## src/rtl/plinko_board_pipe.sv

```systemverilog
// plinko_board_pipe
//
// Pipelined Plinko board. Balls are offered on a valid/ready drop port, and
// the board can accept one per clock. Each ball falls one peg row per clock.
// Row k moves the ball one bin to the right when path bit k is 1.
// After ROWS rows the ball lands in bin popcount(path), in the range 0..ROWS.
// Each bin has a saturating hit counter, and a saturating total counts every
// ball that lands.
//
// Ports
//   clk          rising-edge clock
//   rst_n        asynchronous active-low reset; discards balls in flight
//   drop_valid   a ball is offered this cycle
//   drop_path    ROWS-bit path word (bit k=1: right at row k)
//   drop_ready   board accepts the offered ball (= !hold, combinational)
//   hold         stop accepting new balls; balls in flight keep falling
//   clear        synchronous clear of all bin counters and total_count
//   counts       flattened bin counters, bin b at [b*CNT_W +: CNT_W]
//   total_count  saturating count of landed balls
//   land_valid   one-cycle pulse per landed ball
//   land_bin     bin of the ball flagged by land_valid
//   busy         at least one ball is in flight

module plinko_board_pipe #(
    parameter int ROWS  = 7,
    parameter int CNT_W = 5,
    parameter int TOT_W = 8,
    localparam int BIN_W = $clog2(ROWS + 1)
) (
    input  logic                      clk,
    input  logic                      rst_n,
    input  logic                      drop_valid,
    input  logic [ROWS-1:0]           drop_path,
    output logic                      drop_ready,
    input  logic                      hold,
    input  logic                      clear,
    output logic [(ROWS+1)*CNT_W-1:0] counts,
    output logic [TOT_W-1:0]          total_count,
    output logic                      land_valid,
    output logic [BIN_W-1:0]          land_bin,
    output logic                      busy
);

    localparam logic [CNT_W-1:0] CNT_MAX = {CNT_W{1'b1}};
    localparam logic [TOT_W-1:0] TOT_MAX = {TOT_W{1'b1}};

    // Per-stage ball state. Stage k has already applied path bits 0..k.
    // The next unused path bit always sits at rem[0].
    logic [ROWS-1:0]  stg_valid;
    logic [BIN_W-1:0] stg_pos [ROWS];
    logic [ROWS-1:0]  stg_rem [ROWS];

    logic [CNT_W-1:0] cnt [ROWS+1];

    logic accept;
    logic landing;

    assign drop_ready = !hold;
    assign accept     = drop_valid && drop_ready;
    assign landing    = stg_valid[ROWS-1];
    assign busy       = |stg_valid;

    always_comb begin
        counts = '0;
        for (int b = 0; b <= ROWS; b++) begin
            counts[b*CNT_W +: CNT_W] = cnt[b];
        end
    end

    // The falling pipeline. Stage 0 takes the accepted ball and applies
    // path bit 0 on the acceptance edge. Every stage then advances each
    // clock. Held or idle inputs enter the pipeline as invalid bubbles.
    always_ff @(posedge clk or negedge rst_n) begin
        if (!rst_n) begin
            stg_valid <= '0;
            for (int k = 0; k < ROWS; k++) begin
                stg_pos[k] <= '0;
                stg_rem[k] <= '0;
            end
        end else begin
            stg_valid[0] <= accept;
            stg_pos[0]   <= BIN_W'(drop_path[0]);
            stg_rem[0]   <= drop_path >> 1;
            for (int k = 1; k < ROWS; k++) begin
                stg_valid[k] <= stg_valid[k-1];
                stg_pos[k]   <= stg_pos[k-1] + BIN_W'(stg_rem[k-1][0]);
                stg_rem[k]   <= stg_rem[k-1] >> 1;
            end
        end
    end

    // Landing report. land_bin keeps the last landed bin between pulses.
    always_ff @(posedge clk or negedge rst_n) begin
        if (!rst_n) begin
            land_valid <= 1'b0;
            land_bin   <= '0;
        end else begin
            land_valid <= landing;
            if (landing) begin
                land_bin <= stg_pos[ROWS-1];
            end
        end
    end

    // Hit counters. If clear and a landing occur on the same edge, clear
    // wins and the landing is not counted. The landing is still reported
    // on land_valid.
    always_ff @(posedge clk or negedge rst_n) begin
        if (!rst_n) begin
            total_count <= '0;
            for (int b = 0; b <= ROWS; b++) begin
                cnt[b] <= '0;
            end
        end else if (clear) begin
            total_count <= '0;
            for (int b = 0; b <= ROWS; b++) begin
                cnt[b] <= '0;
            end
        end else if (landing) begin
            if (total_count != TOT_MAX) begin
                total_count <= total_count + TOT_W'(1);
            end
            for (int b = 0; b <= ROWS; b++) begin
                if (stg_pos[ROWS-1] == BIN_W'(b) && cnt[b] != CNT_MAX) begin
                    cnt[b] <= cnt[b] + CNT_W'(1);
                end
            end
        end
    end

endmodule
```

## config.mk

```make
export PLATFORM = ihp-sg13g2
export DESIGN_NAME = plinko_board_pipe
export DESIGN_NICKNAME = d
export VERILOG_FILES = /design/src/rtl/plinko_board_pipe.sv
export SDC_FILE = /design/constraint.sdc
export NUM_CORES = 1
export LEC_CHECK = 0
export ABC_AREA = 1
export BUFFER_PORTS_ARGS = -buffer_cell sg13g2_buf_2
export CAP_MARGIN = 20
export CORE_ASPECT_RATIO = 1.4
export CORE_MARGIN = 22
export CORE_UTILIZATION = 56
export CTS_CLUSTER_DIAMETER = 150
export DETAILED_ROUTE_END_ITERATION = 10
export PLACE_DENSITY = 0.82
export SYNTH_ARGS = -nofsm -noshare
export SYNTH_HDL_FRONTEND = slang
export SYNTH_SLANG_ARGS = --single-unit
```

## constraint.sdc

```tcl
create_clock -name clk -period 1.6 [get_ports clk]
set_input_delay 0.16 -clock clk [delete_from_list [all_inputs] [get_ports clk]]
set_output_delay 0.16 -clock clk [all_outputs]
set_load 0.05 [all_outputs]
```

## ihp-sg13g2_excerpts/config.mk

```make
# From ihp-sg13g2/config.mk (excerpt)
# A value set with ?= is a default, which the design's own settings replace.
export DONT_USE_CELLS += \
sg13g2_lgcp_1 \
sg13g2_sighold \
sg13g2_slgcp_1 \
sg13g2_dfrbp_2
export CORE_MARGIN ?= 17.5
export PLACE_DENSITY ?= 0.65
export MIN_ROUTING_LAYER    ?= Metal2
export MAX_ROUTING_LAYER    ?= Metal5
```

## ihp-sg13g2_excerpts/tech.lef

```lef
# From ihp-sg13g2/lef/sg13g2_tech.lef (excerpt)
LAYER Metal1
  TYPE ROUTING ;
  DIRECTION HORIZONTAL ;
  PITCH 0.42 ;
  WIDTH 0.16 ;
END Metal1
LAYER Metal2
  TYPE ROUTING ;
  DIRECTION VERTICAL ;
  PITCH 0.48 ;
  WIDTH 0.20 ;
END Metal2
LAYER Metal3
  TYPE ROUTING ;
  DIRECTION HORIZONTAL ;
  PITCH 0.42 ;
  WIDTH 0.20 ;
END Metal3
LAYER Metal4
  TYPE ROUTING ;
  DIRECTION VERTICAL ;
  PITCH 0.48 ;
  WIDTH 0.20 ;
END Metal4
LAYER Metal5
  TYPE ROUTING ;
  DIRECTION HORIZONTAL ;
  PITCH 0.42 ;
  WIDTH 0.20 ;
END Metal5
# From ihp-sg13g2/lef/sg13g2_stdcell.lef (excerpt)
SITE CoreSite
  CLASS CORE ;
  SIZE 0.48 BY 3.78 ;
END CoreSite
```

## ihp-sg13g2_excerpts/setRC.tcl

```tcl
# From ihp-sg13g2/setRC.tcl (excerpt)
# kohm/um and pF/um, for estimates until the routed wires are extracted.
set_layer_rc -layer Metal2 -resistance 2.53519E-03 -capacitance 1.69121E-04
set_layer_rc -layer Metal3 -resistance 1.54329E-03 -capacitance 1.82832E-04
set_layer_rc -layer Metal4 -resistance 6.31424E-04 -capacitance 1.66454E-04
set_layer_rc -layer Metal5 -resistance 6.84051E-04 -capacitance 8.57431E-05
set_wire_rc -signal -resistance 2.07259E-03 -capacitance 1.73072E-04
set_wire_rc -clock -resistance 2.48603E-03 -capacitance 1.44812E-04
```

## ihp-sg13g2_excerpts/cells.lib

```liberty
/* Parts of the Liberty data used for synthesis and timing (excerpt, values as in the source). It
   holds, for a selection of cell families, the type with the most total area after synthesis of run
   1. Some cells of the worst setup path after synthesis of run 1 are included. Delay tables are
   given for some arcs of that path, cut to the rows and columns near its slews and loads.
   Everything else is left out. */
/* ihp-sg13g2/lib/sg13g2_stdcell_typ_1p20V_25C.lib */
library (sg13g2_stdcell_typ_1p20V_25C) {
  delay_model : table_lookup;
  capacitive_load_unit (1,pf);
  leakage_power_unit : "1pW";
  time_unit : "1ns";
  voltage_unit : "1V";
  input_threshold_pct_fall : 50;
  input_threshold_pct_rise : 50;
  nom_temperature : 25;
  nom_voltage : 1.2;
  output_threshold_pct_fall : 50;
  output_threshold_pct_rise : 50;
  slew_lower_threshold_pct_fall : 20;
  slew_lower_threshold_pct_rise : 20;
  slew_upper_threshold_pct_fall : 80;
  slew_upper_threshold_pct_rise : 80;
  operating_conditions (sg13g2_stdcell_typ_1p20V_25C) {
    process : 1;
    temperature : 25;
    voltage : 1.2;
  }
  lu_table_template (TIMING_DELAY_7x7ds1) {
    variable_1 : input_net_transition;
    variable_2 : total_output_net_capacitance;
  }
  cell (sg13g2_dfrbpq_1) {
    area : 48.9888;
    cell_leakage_power : 510.516;
    pin (Q) {
      direction : "output";
      function : "IQ";
      max_capacitance : 0.3;
      timing () {
        related_pin : "CLK";
        timing_sense : non_unate;
        timing_type : rising_edge;
        cell_rise (TIMING_DELAY_7x7ds1) {
          index_1 ("0.0186, 0.0966");
          index_2 ("0.0648, 0.108");
          values ( \
            "0.336742, 0.456284", \
            "0.374646, 0.494267" \
          );
        }
      }
    }
    pin (CLK) {
      direction : "input";
      capacitance : 0.00276968;
    }
    pin (D) {
      direction : "input";
      capacitance : 0.00141962;
    }
    pin (RESET_B) {
      direction : "input";
      capacitance : 0.00508666;
    }
    ff (IQ,IQN) {
      clear : "RESET_B'";
      clocked_on : "CLK";
      next_state : "D";
    }
  }
  cell (sg13g2_nand2_1) {
    area : 7.2576;
    cell_leakage_power : 81.2456;
    pin (Y) {
      direction : "output";
      function : "!(A*B)";
      max_capacitance : 0.3;
    }
    pin (A) {
      direction : "input";
      capacitance : 0.00288593;
    }
    pin (B) {
      direction : "input";
      capacitance : 0.00297812;
    }
  }
  cell (sg13g2_nand2_2) {
    area : 10.8864;
    pin (Y) {
      direction : "output";
      function : "!(A*B)";
      max_capacitance : 0.6;
      timing () {
        related_pin : "A";
        timing_sense : negative_unate;
        timing_type : combinational;
        cell_rise (TIMING_DELAY_7x7ds1) {
          index_1 ("0.0966, 0.174");
          index_2 ("0.001, 0.0468");
          values ( \
            "0.0389719, 0.129352", \
            "0.0479238, 0.162963" \
          );
        }
        cell_fall (TIMING_DELAY_7x7ds1) {
          index_1 ("0.0186, 0.0966");
          index_2 ("0.001, 0.0468");
          values ( \
            "0.027759, 0.128487", \
            "0.0486642, 0.169885" \
          );
        }
      }
    }
    pin (A) {
      direction : "input";
      capacitance : 0.00559162;
    }
    pin (B) {
      direction : "input";
      capacitance : 0.00571313;
    }
  }
  cell (sg13g2_nor3_1) {
    area : 9.072;
    cell_leakage_power : 95.0841;
    pin (Y) {
      direction : "output";
      function : "!(A+B+C)";
      max_capacitance : 0.3;
    }
    pin (A) {
      direction : "input";
      capacitance : 0.00301098;
    }
    pin (B) {
      direction : "input";
      capacitance : 0.00302226;
    }
    pin (C) {
      direction : "input";
      capacitance : 0.00289876;
    }
  }
  cell (sg13g2_nor3_2) {
    area : 16.3296;
    pin (Y) {
      direction : "output";
      function : "!(A+B+C)";
      max_capacitance : 0.6;
      timing () {
        related_pin : "C";
        timing_sense : negative_unate;
        timing_type : combinational;
        cell_rise (TIMING_DELAY_7x7ds1) {
          index_1 ("0.0186, 0.0966, 0.174, 0.3294");
          index_2 ("0.001, 0.0468, 0.078");
          values ( \
            "0.0462979, 0.253526, 0.390759", \
            "0.0695274, 0.282839, 0.420789", \
            "0.0837911, 0.313448, 0.451341", \
            "0.103388, 0.372808, 0.514885" \
          );
        }
      }
    }
    pin (A) {
      direction : "input";
      capacitance : 0.00575969;
    }
    pin (B) {
      direction : "input";
      capacitance : 0.0057518;
    }
    pin (C) {
      direction : "input";
      capacitance : 0.00557185;
    }
  }
}
```

### Cells and area after synthesis of run 1, for the excerpt's cell types

Cells by type
* dfrbpq_1: number 98, total area 4800.9 um^2
* nand2_1: number 53, total area 384.7 um^2
* nor3_1: number 33, total area 299.4 um^2
* nor3_2: number 6, total area 98.0 um^2
* nand2_2: number 3, total area 32.7 um^2
* types not in the excerpt (16): number 175, total area 1471.5 um^2
* total: number 368, total area 7087.0 um^2

### Cell delays on the worst setup path before layout of run 1

Ideal clock, no wire load.

* kind: register to register
* launch clock arrival: 0.0000 ns

Arc by arc
* dfrbpq_1: pins CLK to Q, transitions rise to rise, input transition 0.0000 ns, load 0.0652 pF, cell delay 0.3289 ns
* nand3_1: pins B to Y, transitions rise to fall, input transition 0.2707 ns, load 0.0111 pF, cell delay 0.1905 ns
* nor3_2: pins C to Y, transitions fall to rise, input transition 0.1498 ns, load 0.0118 pF, cell delay 0.1325 ns
* nand4_1: pins A to Y, transitions rise to fall, input transition 0.1267 ns, load 0.0083 pF, cell delay 0.1533 ns
* nand2_2: pins A to Y, transitions fall to rise, input transition 0.1539 ns, load 0.0290 pF, cell delay 0.1120 ns
* nand2_2: pins A to Y, transitions rise to fall, input transition 0.0910 ns, load 0.0114 pF, cell delay 0.0743 ns
* nand2_1: pins A to Y, transitions fall to rise, input transition 0.0577 ns, load 0.0029 pF, cell delay 0.0397 ns
* nand2_1: pins A to Y, transitions rise to fall, input transition 0.0306 ns, load 0.0014 pF, cell delay 0.0355 ns

* arrival: 1.0667 ns
* data required time: 1.4800 ns
* path slack: 0.4132 ns

==> run metrics, run 1 <==
result of the run complete, but fails checks; violated checks max-fanout violations; Critical Path RT 1820 ps; startpoint of the worst register-to-register path stg_valid[6]; cell chosen for the clock root sg13g2_buf_4; mean instance size in the synthesized netlist 19.26 um^2; complex-gate fraction of the synthesized area 5.760%; Initial Utilization 56.65%; post-synthesis instance area 7087 um^2; Area growth syn-to-layout 19.18%; antenna diode instance count 0; Die Y-Extent 177.1 um; maximum buffer depth of the clock tree 2; mux cell area share after synthesis 0%; top post-synthesis cells by count sg13g2_dfrbpq_1 (98), sg13g2_nand2_1 (53), sg13g2_inv_1 (37), sg13g2_nor2_1 (34), sg13g2_nor3_1 (33); sequential share of power 67.4%; #FFs+latches synth 98; cell depth of the worst setup path 7; number of top-level pins 66; number of warning messages in the yosys log 1; Util after Layout 67.51%; Total GRT Usage 6.667%; critical-path maximum fanout 7; Final min period 1302 ps; iteration count of the initial detailed-routing pass 4; critical path launch point stg_valid[6]; largest net degree at the start of global routing 17; switching power 0.8966 mW; R2R Path End counts[32]; xor and xnor fraction of the mapped netlist area 2.253%; capturing element type of the critical path register; arrival time at the worst endpoint 1530 ps; Fill cells 574; worst-case headroom to the max-slew limit 88.96%; largest stage delay on the critical path 250 ps; setup clock skew after layout 7.858 ps; Pint 4.412 mW; simple-gate area share of the yosys netlist 20.56%; number of core rows 35; Power Density 628.5 nW/um^2; type of origin of the critical path register; switching power as a share of total power 16.89%; Crit path max-delay family simple AND/OR/NAND/NOR gates; max-fanout violation count 1; worst-margin pin slew 276.7 ps; Antenna Nets Post-Route 0; period utilization 81.39%; cell at the slowest stage of the critical path sg13g2_dfrbpq_1; initial DRC count 163; total congestion overflow 0; number of max-cap violations 0; wire length reported by the detailed router 11.33 mm; main area contributors after synthesis sg13g2_dfrbpq_1 (68%), sg13g2_nand2_1 (5.4%), sg13g2_nor3_1 (4.2%), sg13g2_a21oi_1 (3.8%), sg13g2_nor2_1 (3.5%); number of buffers inserted to repair setup after CTS 0; cells along the critical path buf_1 > nand2_2 > nor3_2 > nand2_1 > nor3_1 > nand2_1 > nor2b_1; H-tree depth 4; count of cells resized by post-cts repair 0; fraction of synthesized cell area taken by the top area cell type 67.74%; total power consumption of the routed design 5.309 mW; count of pins over their slew limit 0; Register-to-Register Setup Slack 300 ps; overall via count from detail_route 2,823; detailed-route DRC error count 0; count of buffering cells on the critical path with inverters included 1; DIE AREA 24,630 um^2; WL per Instance 22.88 um; register area share after synthesis 67.74%; critical path start-end classification register to register; synthesized netlist net count 380; maximum achievable frequency 0.7679 GHz; number of antenna violations at the first check in global routing 0; leading area contributor after synthesis sg13g2_dfrbpq_1; via count of the first global-routing pass 2,783; number of CTS-inserted buffers 17; sink count of the clock tree 98; Worst setup endpoint counts[32]; CTS tree built; P_leak 310.3 nW; FF-to-FF path depth 7; clock edge transition at the registers on the reported setup and hold paths 40 ps; cell count after synthesis 368; Setup violations, final 0; ys flop type sg13g2_dfrbpq_1; largest family of logic cells by synthesized area simple AND/OR/NAND/NOR gates; leading cell type by number of instances after synthesis sg13g2_dfrbpq_1; IO Port Bufs 65; Final Net Count 495; Well-Tap Cells 0; Peak VDD IR 6.645 mV; core region area 12,510 um^2; routability congestion estimate 0.5186; setup repair after global routing missed its margin false; global-route wire length before repair 18.17 mm; fraction of layout instances using a drive strength above 1 18.79%; number of library cell types mapped by synthesis 21; Clk Latency, worst-skew pair 340 ps; relative contribution of the clock network to total power 25.8%; count of endpoints failing hold in the final timing report 0; Hold Crit Class primary input to async pin; Final TNS setup 0 ps; Die Width 139.1 um; most frequent cell on the critical path sg13g2_nand2_1; DPL Wire Length 8.735 mm; vias per std cell 5.703; Combinational Power Share 6.7%
metal layers:
| metal | global-route usage [%] | vias up | wire (um) |
|---|---|---|---|
| Metal2 | 19.41 | 1245 | 6883 |
| Metal3 | 8.717 | 47 | 4243 |
| Metal5 | 0 | - | 2 |
| Metal4 | 0 | 2 | 198 |
| Metal1 | - | 1529 | - |
power by group through the flow:
stage          registers [mW]  logic (mW)  clock network (mW)
2_1_floorplan            3.68       0.145                   0
5_1_grt                  3.59       0.392                1.49
3_3_place_gp             3.61       0.335                   0
6_report                 3.58       0.358                1.37
4_1_cts                  3.58       0.362                1.40
3_5_place_dp             3.61       0.345                   0
cell usage in the layout (no fill, tap or decap), types with 5 or more instances in the layout:
cell type	Yosys	layout
sg13g2_nor3_1	33	33
sg13g2_nand2_1	53	53
sg13g2_dlygate4sd3_1	0	10
sg13g2_nor3_2	6	6
sg13g2_nand3_1	15	15
sg13g2_buf_1	5	26
sg13g2_a21oi_1	30	30
sg13g2_inv_1	37	51
sg13g2_o21ai_1	15	15
sg13g2_xor2_1	6	6
sg13g2_xnor2_1	5	5
sg13g2_buf_8	1	16
sg13g2_buf_2	0	66
sg13g2_dfrbpq_1	98	98
sg13g2_nor2_1	34	34
sg13g2_nor2b_1	16	16
through the flow:
| step | instance area, um^2 | instances | worst slack, ps | hold WS, ps |
|---|---|---|---|---|
| floorplan | 7087 | 368 | 413.2 | 183.6 |
| global placement | 7815 | 454 | 363.9 | 184.3 |
| detailed placement | 7815 | 454 | 299.9 | 184.2 |
| CTS | 8446 | 495 | 294.7 | 46.40 |
| global route | 8446 | 495 | 161.2 | 26.41 |
| finish | 8446 | 495 | 297.8 | 48.88 |
logic make-up (layout without fill, tap and decap cells):
logic type / Yosys count / after routing
AO/OA/AOI/OAI: 45 / 45
XOR/XNOR: 11 / 11
buffers and inverters: 43 / 170
flip-flops: 98 / 98
AND/OR/NAND/NOR: 171 / 171
sequential cells by signal, indices dropped and copies added, names as in the netlist:
name	count
land_valid	1
land_bin	3
counts	40
stg_rem	21
total_count	8
stg_pos	18
stg_valid	7
repair_timing:
| action | CTS | global route |
|---|---|---|
| endpoints found under the hold margin | 10 | 0 |
| hold buffers | 10 | 0 |
| setup endpoints to repair | 0 | 0 |
layout make-up:
cell class / instances / area (um^2) / share of cell area (%)
multi-input combinational: 227 / 2025 / 23.97
clock inverter: 14 / 76.20 / 0.9023
timing repair buffer: 102 / 950.7 / 11.26
inverter: 37 / 201.4 / 2.385
clock buffer: 17 / 391.9 / 4.640
sequential: 98 / 4801 / 56.84
how the worst min path moves through the flow:
stage	from	endpoint	slack, ps	depth (start not counted)
after floorplan	stg_rem[22]	stg_rem[14]	180	0
after global placement	stg_rem[39]	stg_rem[31]	180	0
after detailed placement	stg_rem[29]	stg_rem[21]	180	0
after CTS	rst_n	counts[8]	50	1
after global routing	rst_n	counts[8]	30	1
final	rst_n	counts[8]	50	1
Note: power is estimated with default switching activity, not from simulation.
==> inputs of run 2 (changes only) <==
--- a/config.mk
+++ b/config.mk
@@ -10,10 +10,10 @@
 export CAP_MARGIN = 20
 export CORE_ASPECT_RATIO = 1.4
 export CORE_MARGIN = 22
-export CORE_UTILIZATION = 56
+export CORE_UTILIZATION = 50
 export CTS_CLUSTER_DIAMETER = 150
 export DETAILED_ROUTE_END_ITERATION = 10
-export PLACE_DENSITY = 0.82
+export PLACE_DENSITY = 0.77
 export SYNTH_ARGS = -nofsm -noshare
 export SYNTH_HDL_FRONTEND = slang
 export SYNTH_SLANG_ARGS = --single-unit
==> constraint.sdc (replaced) <==
create_clock -name clk -period 1.1 [get_ports clk]
set_input_delay 0.11 -clock clk [delete_from_list [all_inputs] [get_ports clk]]
set_output_delay 0.11 -clock clk [all_outputs]
set_load 0.05 [all_outputs]
==> run metrics, run 2 (synthesized netlist as in run 1, its figures left out) <==
Final WS setup -41.38 ps; wire length reported by the detailed router 12.08 mm; global-route wire length before repair 18.35 mm; R2R Path End total_count[6]; Area growth syn-to-layout 28.52%; fraction of layout instances using a drive strength above 1 23.21%; max-fanout violation count 1; Clk Latency, worst-skew pair 300 ps; maximum achievable frequency 0.8761 GHz; DIE AREA 26,740 um^2; period utilization 103.8%; Power Density 997.2 nW/um^2; critical-path maximum fanout 8; arrival time at the worst endpoint 1320 ps; maximum buffer depth of the clock tree 2; Register-to-Register Setup Slack -40 ps; most frequent cell on the critical path sg13g2_nand3_1; Initial Utilization 50.51%; count of endpoints failing hold in the final timing report 0; vias per std cell 5.658; Peak VDD IR 9.839 mV; worst-case headroom to the max-slew limit 90.89%; antenna diode instance count 0; Die Width 144.6 um; DP Area 7940 um^2; number of top-level pins 66; result of the run complete, but fails checks; via count of the first global-routing pass 2,767; count of pins over their slew limit 0; most common cell after layout, fill and taps aside sg13g2_dfrbpq_1; count of buffering cells on the critical path with inverters included 1; setup repair after global routing missed its margin true; CTS tree built; Antenna Nets Post-Route 0; Die Y-Extent 184.9 um; sequential share of power 57.5%; core region area 14,030 um^2; total congestion overflow 0; setup clock skew after layout 3.614 ps; number of antenna violations at the first check in global routing 0; detailed-route DRC error count 0; Setup violations, final 7; area of all placed cells without fillers 9108 um^2; GR Layer Usage Metal2 18.55%; most heavily used metal layer in global routing Metal2; sink count of the clock tree 98; type of origin of the critical path register; worst-case setup slack after placement -0.7495 ps; leading cell types in the layout, fill and taps excluded sg13g2_dfrbpq_1 (93), sg13g2_buf_2 (70), sg13g2_inv_1 (51); Hold Crit Class primary input to async pin; critical path start-end classification register to register; Metal2 WL 7.470 mm; critical path launch point total_count[1]; number of max-cap violations 0; WL per Instance 23.36 um; largest net degree at the start of global routing 17; routability congestion estimate 0.5184; capturing element type of the critical path register; cell at the slowest stage of the critical path sg13g2_dfrbpq_2; worst-margin pin slew 228.5 ps; Well-Tap Cells 0; Metal3 routed wirelength 4.336 mm; max FFs per register 40; clock edge transition at the registers on the reported setup and hold paths 30 ps; FF-to-FF path depth 7; relative contribution of the clock network to total power 35.9%; Pint 7.554 mW; Metal4 global-route usage 0.08832%; Combinational Power Share 6.6%; DPL Wire Length 9.063 mm; Final min period 1141 ps; overall via count from detail_route 2,925; switching power as a share of total power 16.83%; iteration count of the initial detailed-routing pass 4; P_leak 379.9 nW; IO Port Bufs 65; Metal4 layer wire length in the routed design 273 um; cell chosen for the clock root sg13g2_buf_8; number of core rows 37; cells along the critical path nand3_1 > nor3_2 > nand4_1 > nand2_2 > buf_2 > nand3_1 > nand2_1; Metal3 usage 7.977%; largest stage delay on the critical path 200 ps; Crit path max-delay family simple AND/OR/NAND/NOR gates; switching power 1.529 mW; initial DRC count 149; startpoint of the worst register-to-register path total_count[1]; Total GRT Usage 6.276%; H-tree depth 4; Critical Path RT 1280 ps; violated checks max-fanout violations, negative setup slack; Final Net Count 517; number of CTS-inserted buffers 17
[run 2: final cells by class]
type | count | area, um^2
fillers | 637 | 4922
flip-flops and latches | 98 | 4810
multi-input cells | 227 | 2092
repair buffers | 124 | 1179
clock buffers | 17 | 749.3
inverters | 37 | 201.4
clock inverters | 14 | 76.20
[run 2: how the worst max path moves through the flow]
stage                           to  cells after the start
floorplan           total_count[5]                      7
global placement        counts[17]                      8
detailed placement      counts[17]                      8
CTS                 total_count[6]                      7
global route        total_count[6]                      7
finish              total_count[6]                      7
[run 2: power groups by stage]
| stage | Sequential [mW] | Combinational, mW | Clock (mW) |
|---|---|---|---|
| 4_1_cts | 5.21 | 0.570 | 3.32 |
| 3_3_place_gp | 5.24 | 0.528 | 0 |
| 2_1_floorplan | 5.35 | 0.211 | 0 |
| 6_report | 5.22 | 0.602 | 3.26 |
| 3_5_place_dp | 5.25 | 0.542 | 0 |
| 5_1_grt | 5.23 | 0.651 | 3.44 |
[run 2: per-stage QoR]
step	std cells	total power, mW	TNS [ps]	util, %	hold WS, ps
finish	517	9.083	-219.3	64.92	77.09
global route	517	9.330	-695.6	64.92	66.80
CTS	505	9.100	0	63.69	53.92
detailed placement	464	5.797	-0.7495	56.59	184.2
global placement	462	5.770	0	56.49	184.2
floorplan	368	5.561	0	-	142.2
[run 2: routing by layer]
| metal | share of wire, % | vias to the layer above |
|---|---|---|
| Metal1 | - | 1582 |
| Metal2 | 62 | 1281 |
| Metal3 | 36 | 62 |
| Metal4 | 2.3 | 0 |
| Metal5 | 0 | - |
[run 2: what timing repair did]
action,in CTS,in global routing
endpoints found under the setup margin,4,24
hold endpoints to repair,8,0
resized for setup,4,15
setup buffers,1,12
pin swaps,0,10
hold buffers,9,0
==> inputs of run 3 (changes only) <==
--- a/config.mk
+++ b/config.mk
@@ -13,6 +13,7 @@
 export CORE_UTILIZATION = 50
 export CTS_CLUSTER_DIAMETER = 150
 export DETAILED_ROUTE_END_ITERATION = 10
+export GPL_ROUTABILITY_DRIVEN = 0
 export PLACE_DENSITY = 0.77
 export SYNTH_ARGS = -nofsm -noshare
 export SYNTH_HDL_FRONTEND = slang
==> constraint.sdc (replaced) <==
create_clock -name clk -period 1.1 [get_ports clk]
set_input_delay 0 -clock clk [delete_from_list [all_inputs] [get_ports clk]]
set_output_delay 0 -clock clk [all_outputs]
set_load 0.05 [all_outputs]
==> run metrics, run 3 (synthesized netlist as in run 1, its figures left out) <==
max FFs per register 40; switching power as a share of total power 16.75%; number of max-cap violations 0; Combinational Power Share 6.6%; arrival time at the worst endpoint 1230 ps; wire length reported by the detailed router 12.24 mm; FF-to-FF path depth 8; number of antenna violations at the first check in global routing 0; CTS tree built; number of CTS-inserted buffers 17; global-route wire length before repair 18.96 mm; Metal4 global-route usage 0.2650%; fraction of layout instances using a drive strength above 1 22.94%; antenna diode instance count 0; vias per std cell 5.663; GR Layer Usage Metal2 18.99%; count of pins over their slew limit 0; number of top-level pins 66; cell at the slowest stage of the critical path sg13g2_dfrbpq_2; worst-margin pin slew 230.1 ps; Power Density 994.6 nW/um^2; capturing element type of the critical path register; overall via count from detail_route 2,962; IO Port Bufs 65; setup repair after global routing missed its margin true; iteration count of the initial detailed-routing pass 4; Crit path max-delay family simple AND/OR/NAND/NOR gates; largest net degree at the start of global routing 17; R2R Path End total_count[4]; Register-to-Register Setup Slack 60 ps; Util after Layout 64.98%; count of endpoints failing hold in the final timing report 0; initial DRC count 181; P_leak 376.0 nW; H-tree depth 4; detailed-route DRC error count 0; core region area 14,030 um^2; number of core rows 37; Metal3 usage 8.029%; Antenna Nets Post-Route 0; cells along the critical path nand3_1 > nor3_2 > nand4_1 > buf_2 > nand2_2 > buf_2 > nand3_1 > nand2_1; cell chosen for the clock root sg13g2_buf_8; DIE AREA 26,740 um^2; setup clock skew after layout 15.23 ps; Final min period 1044 ps; Hold Crit Class primary input to register; maximum buffer depth of the clock tree 2; largest stage delay on the critical path 190 ps; critical path launch point total_count[1]; Critical Path RT 1280 ps; violated checks max-fanout violations; clock edge transition at the registers on the reported setup and hold paths 30 ps; sequential share of power 57.5%; Die Width 144.6 um; total power consumption of the routed design 9.068 mW; most heavily used metal layer in global routing Metal2; sink count of the clock tree 98; area of all placed cells without fillers 9117 um^2; Initial Utilization 50.51%; leading cell types in the layout, fill and taps excluded sg13g2_dfrbpq_1 (93), sg13g2_buf_2 (74), sg13g2_inv_1 (50); Clk Latency, worst-skew pair 300 ps; relative contribution of the clock network to total power 35.9%; Well-Tap Cells 0; max-fanout violation count 1; total congestion overflow 0; switching power 1.519 mW; via count of the first global-routing pass 2,908; Final TNS setup 0 ps; critical path start-end classification register to register; maximum achievable frequency 0.9581 GHz; Final Net Count 523; startpoint of the worst register-to-register path total_count[1]; hold depth 2; Peak VDD IR 9.890 mV; Total GRT Usage 6.422%; Worst setup endpoint total_count[4]; most common cell after layout, fill and taps aside sg13g2_dfrbpq_1; worst-case headroom to the max-slew limit 90.82%; Pint 7.549 mW; Setup violations, final 0; WL per Instance 23.41 um; cell depth of the worst setup path 8; critical-path maximum fanout 8; type of origin of the critical path register; result of the run complete, but fails checks; worst hold slack across all endpoints 166.0 ps; DPL Wire Length 9.183 mm; count of buffering cells on the critical path with inverters included 2; Die Y-Extent 184.9 um; period utilization 94.88%; Area growth syn-to-layout 28.65%; DP Area 7953 um^2
[run 3: cell types whose count changed in the layout (fill, tap and decap cells not counted), sizes merged]
cell	previous run	this run
buf	132	136
dlygate4sd3	9	11
[run 3: metal layers]
layer | wire (um) | share of wire (%)
Metal4 | 572 | 4.7
Metal5 | 0 | 0
Metal2 | 7410 | 61
Metal3 | 4259 | 35
[run 3: worst min path at each step]
stage	start	to	slack (ps)
final	drop_path[4]	stg_rem[45]	170
after global routing	drop_path[4]	stg_rem[45]	140
after CTS	drop_path[4]	stg_rem[45]	150
after detailed placement	drop_path[1]	stg_rem[42]	90
after global placement	drop_path[6]	stg_rem[47]	90
after floorplan	drop_path[0]	stg_pos[18]	30
[run 3: area by class of cell]
| class | count | area [um^2] |
|---|---|---|
| clock buffer | 17 | 749.3 |
| sequential | 98 | 4810 |
| inverter | 37 | 203.2 |
| timing repair buffer | 130 | 1194 |
| clock inverter | 14 | 76.20 |
| multi-input combinational | 227 | 2085 |
| fill | 651 | 4913 |
[run 3: power by group through the flow]
stage          combinational [mW]  clock, mW  sequential, mW
6_report                    0.596       3.26            5.21
5_1_grt                     0.647       3.44            5.23
4_1_cts                     0.573       3.31            5.21
3_5_place_dp                0.544          0            5.25
3_3_place_gp                0.530          0            5.24
2_1_floorplan               0.211          0            5.35
[run 3: metrics by stage]
step / setup slack [ps] / std cells
4_1_cts: 2.458 / 511
2_1_floorplan: 19.77 / 368
3_5_place_dp: 21.96 / 469
5_1_grt: -40.34 / 523
6_report: 56.29 / 523
3_3_place_gp: 75.65 / 467
[run 3: worst register-to-register path: stages, from the launching register on]
cell and delay [ps]:
sg13g2_dfrbpq_2 190, sg13g2_nand3_1 120, sg13g2_nor3_2 100, sg13g2_nand4_1 100
sg13g2_buf_2 110, sg13g2_nand2_2 80, sg13g2_buf_2 100, sg13g2_nand3_1 70
sg13g2_nand2_1 50
[run 3: repair_timing]
action / CTS / global route
hold endpoints to repair: 14 / 0
resized for setup: 0 / 18
hold buffers: 11 / 0
setup buffers: 0 / 12
endpoints found under the setup margin: 0 / 27
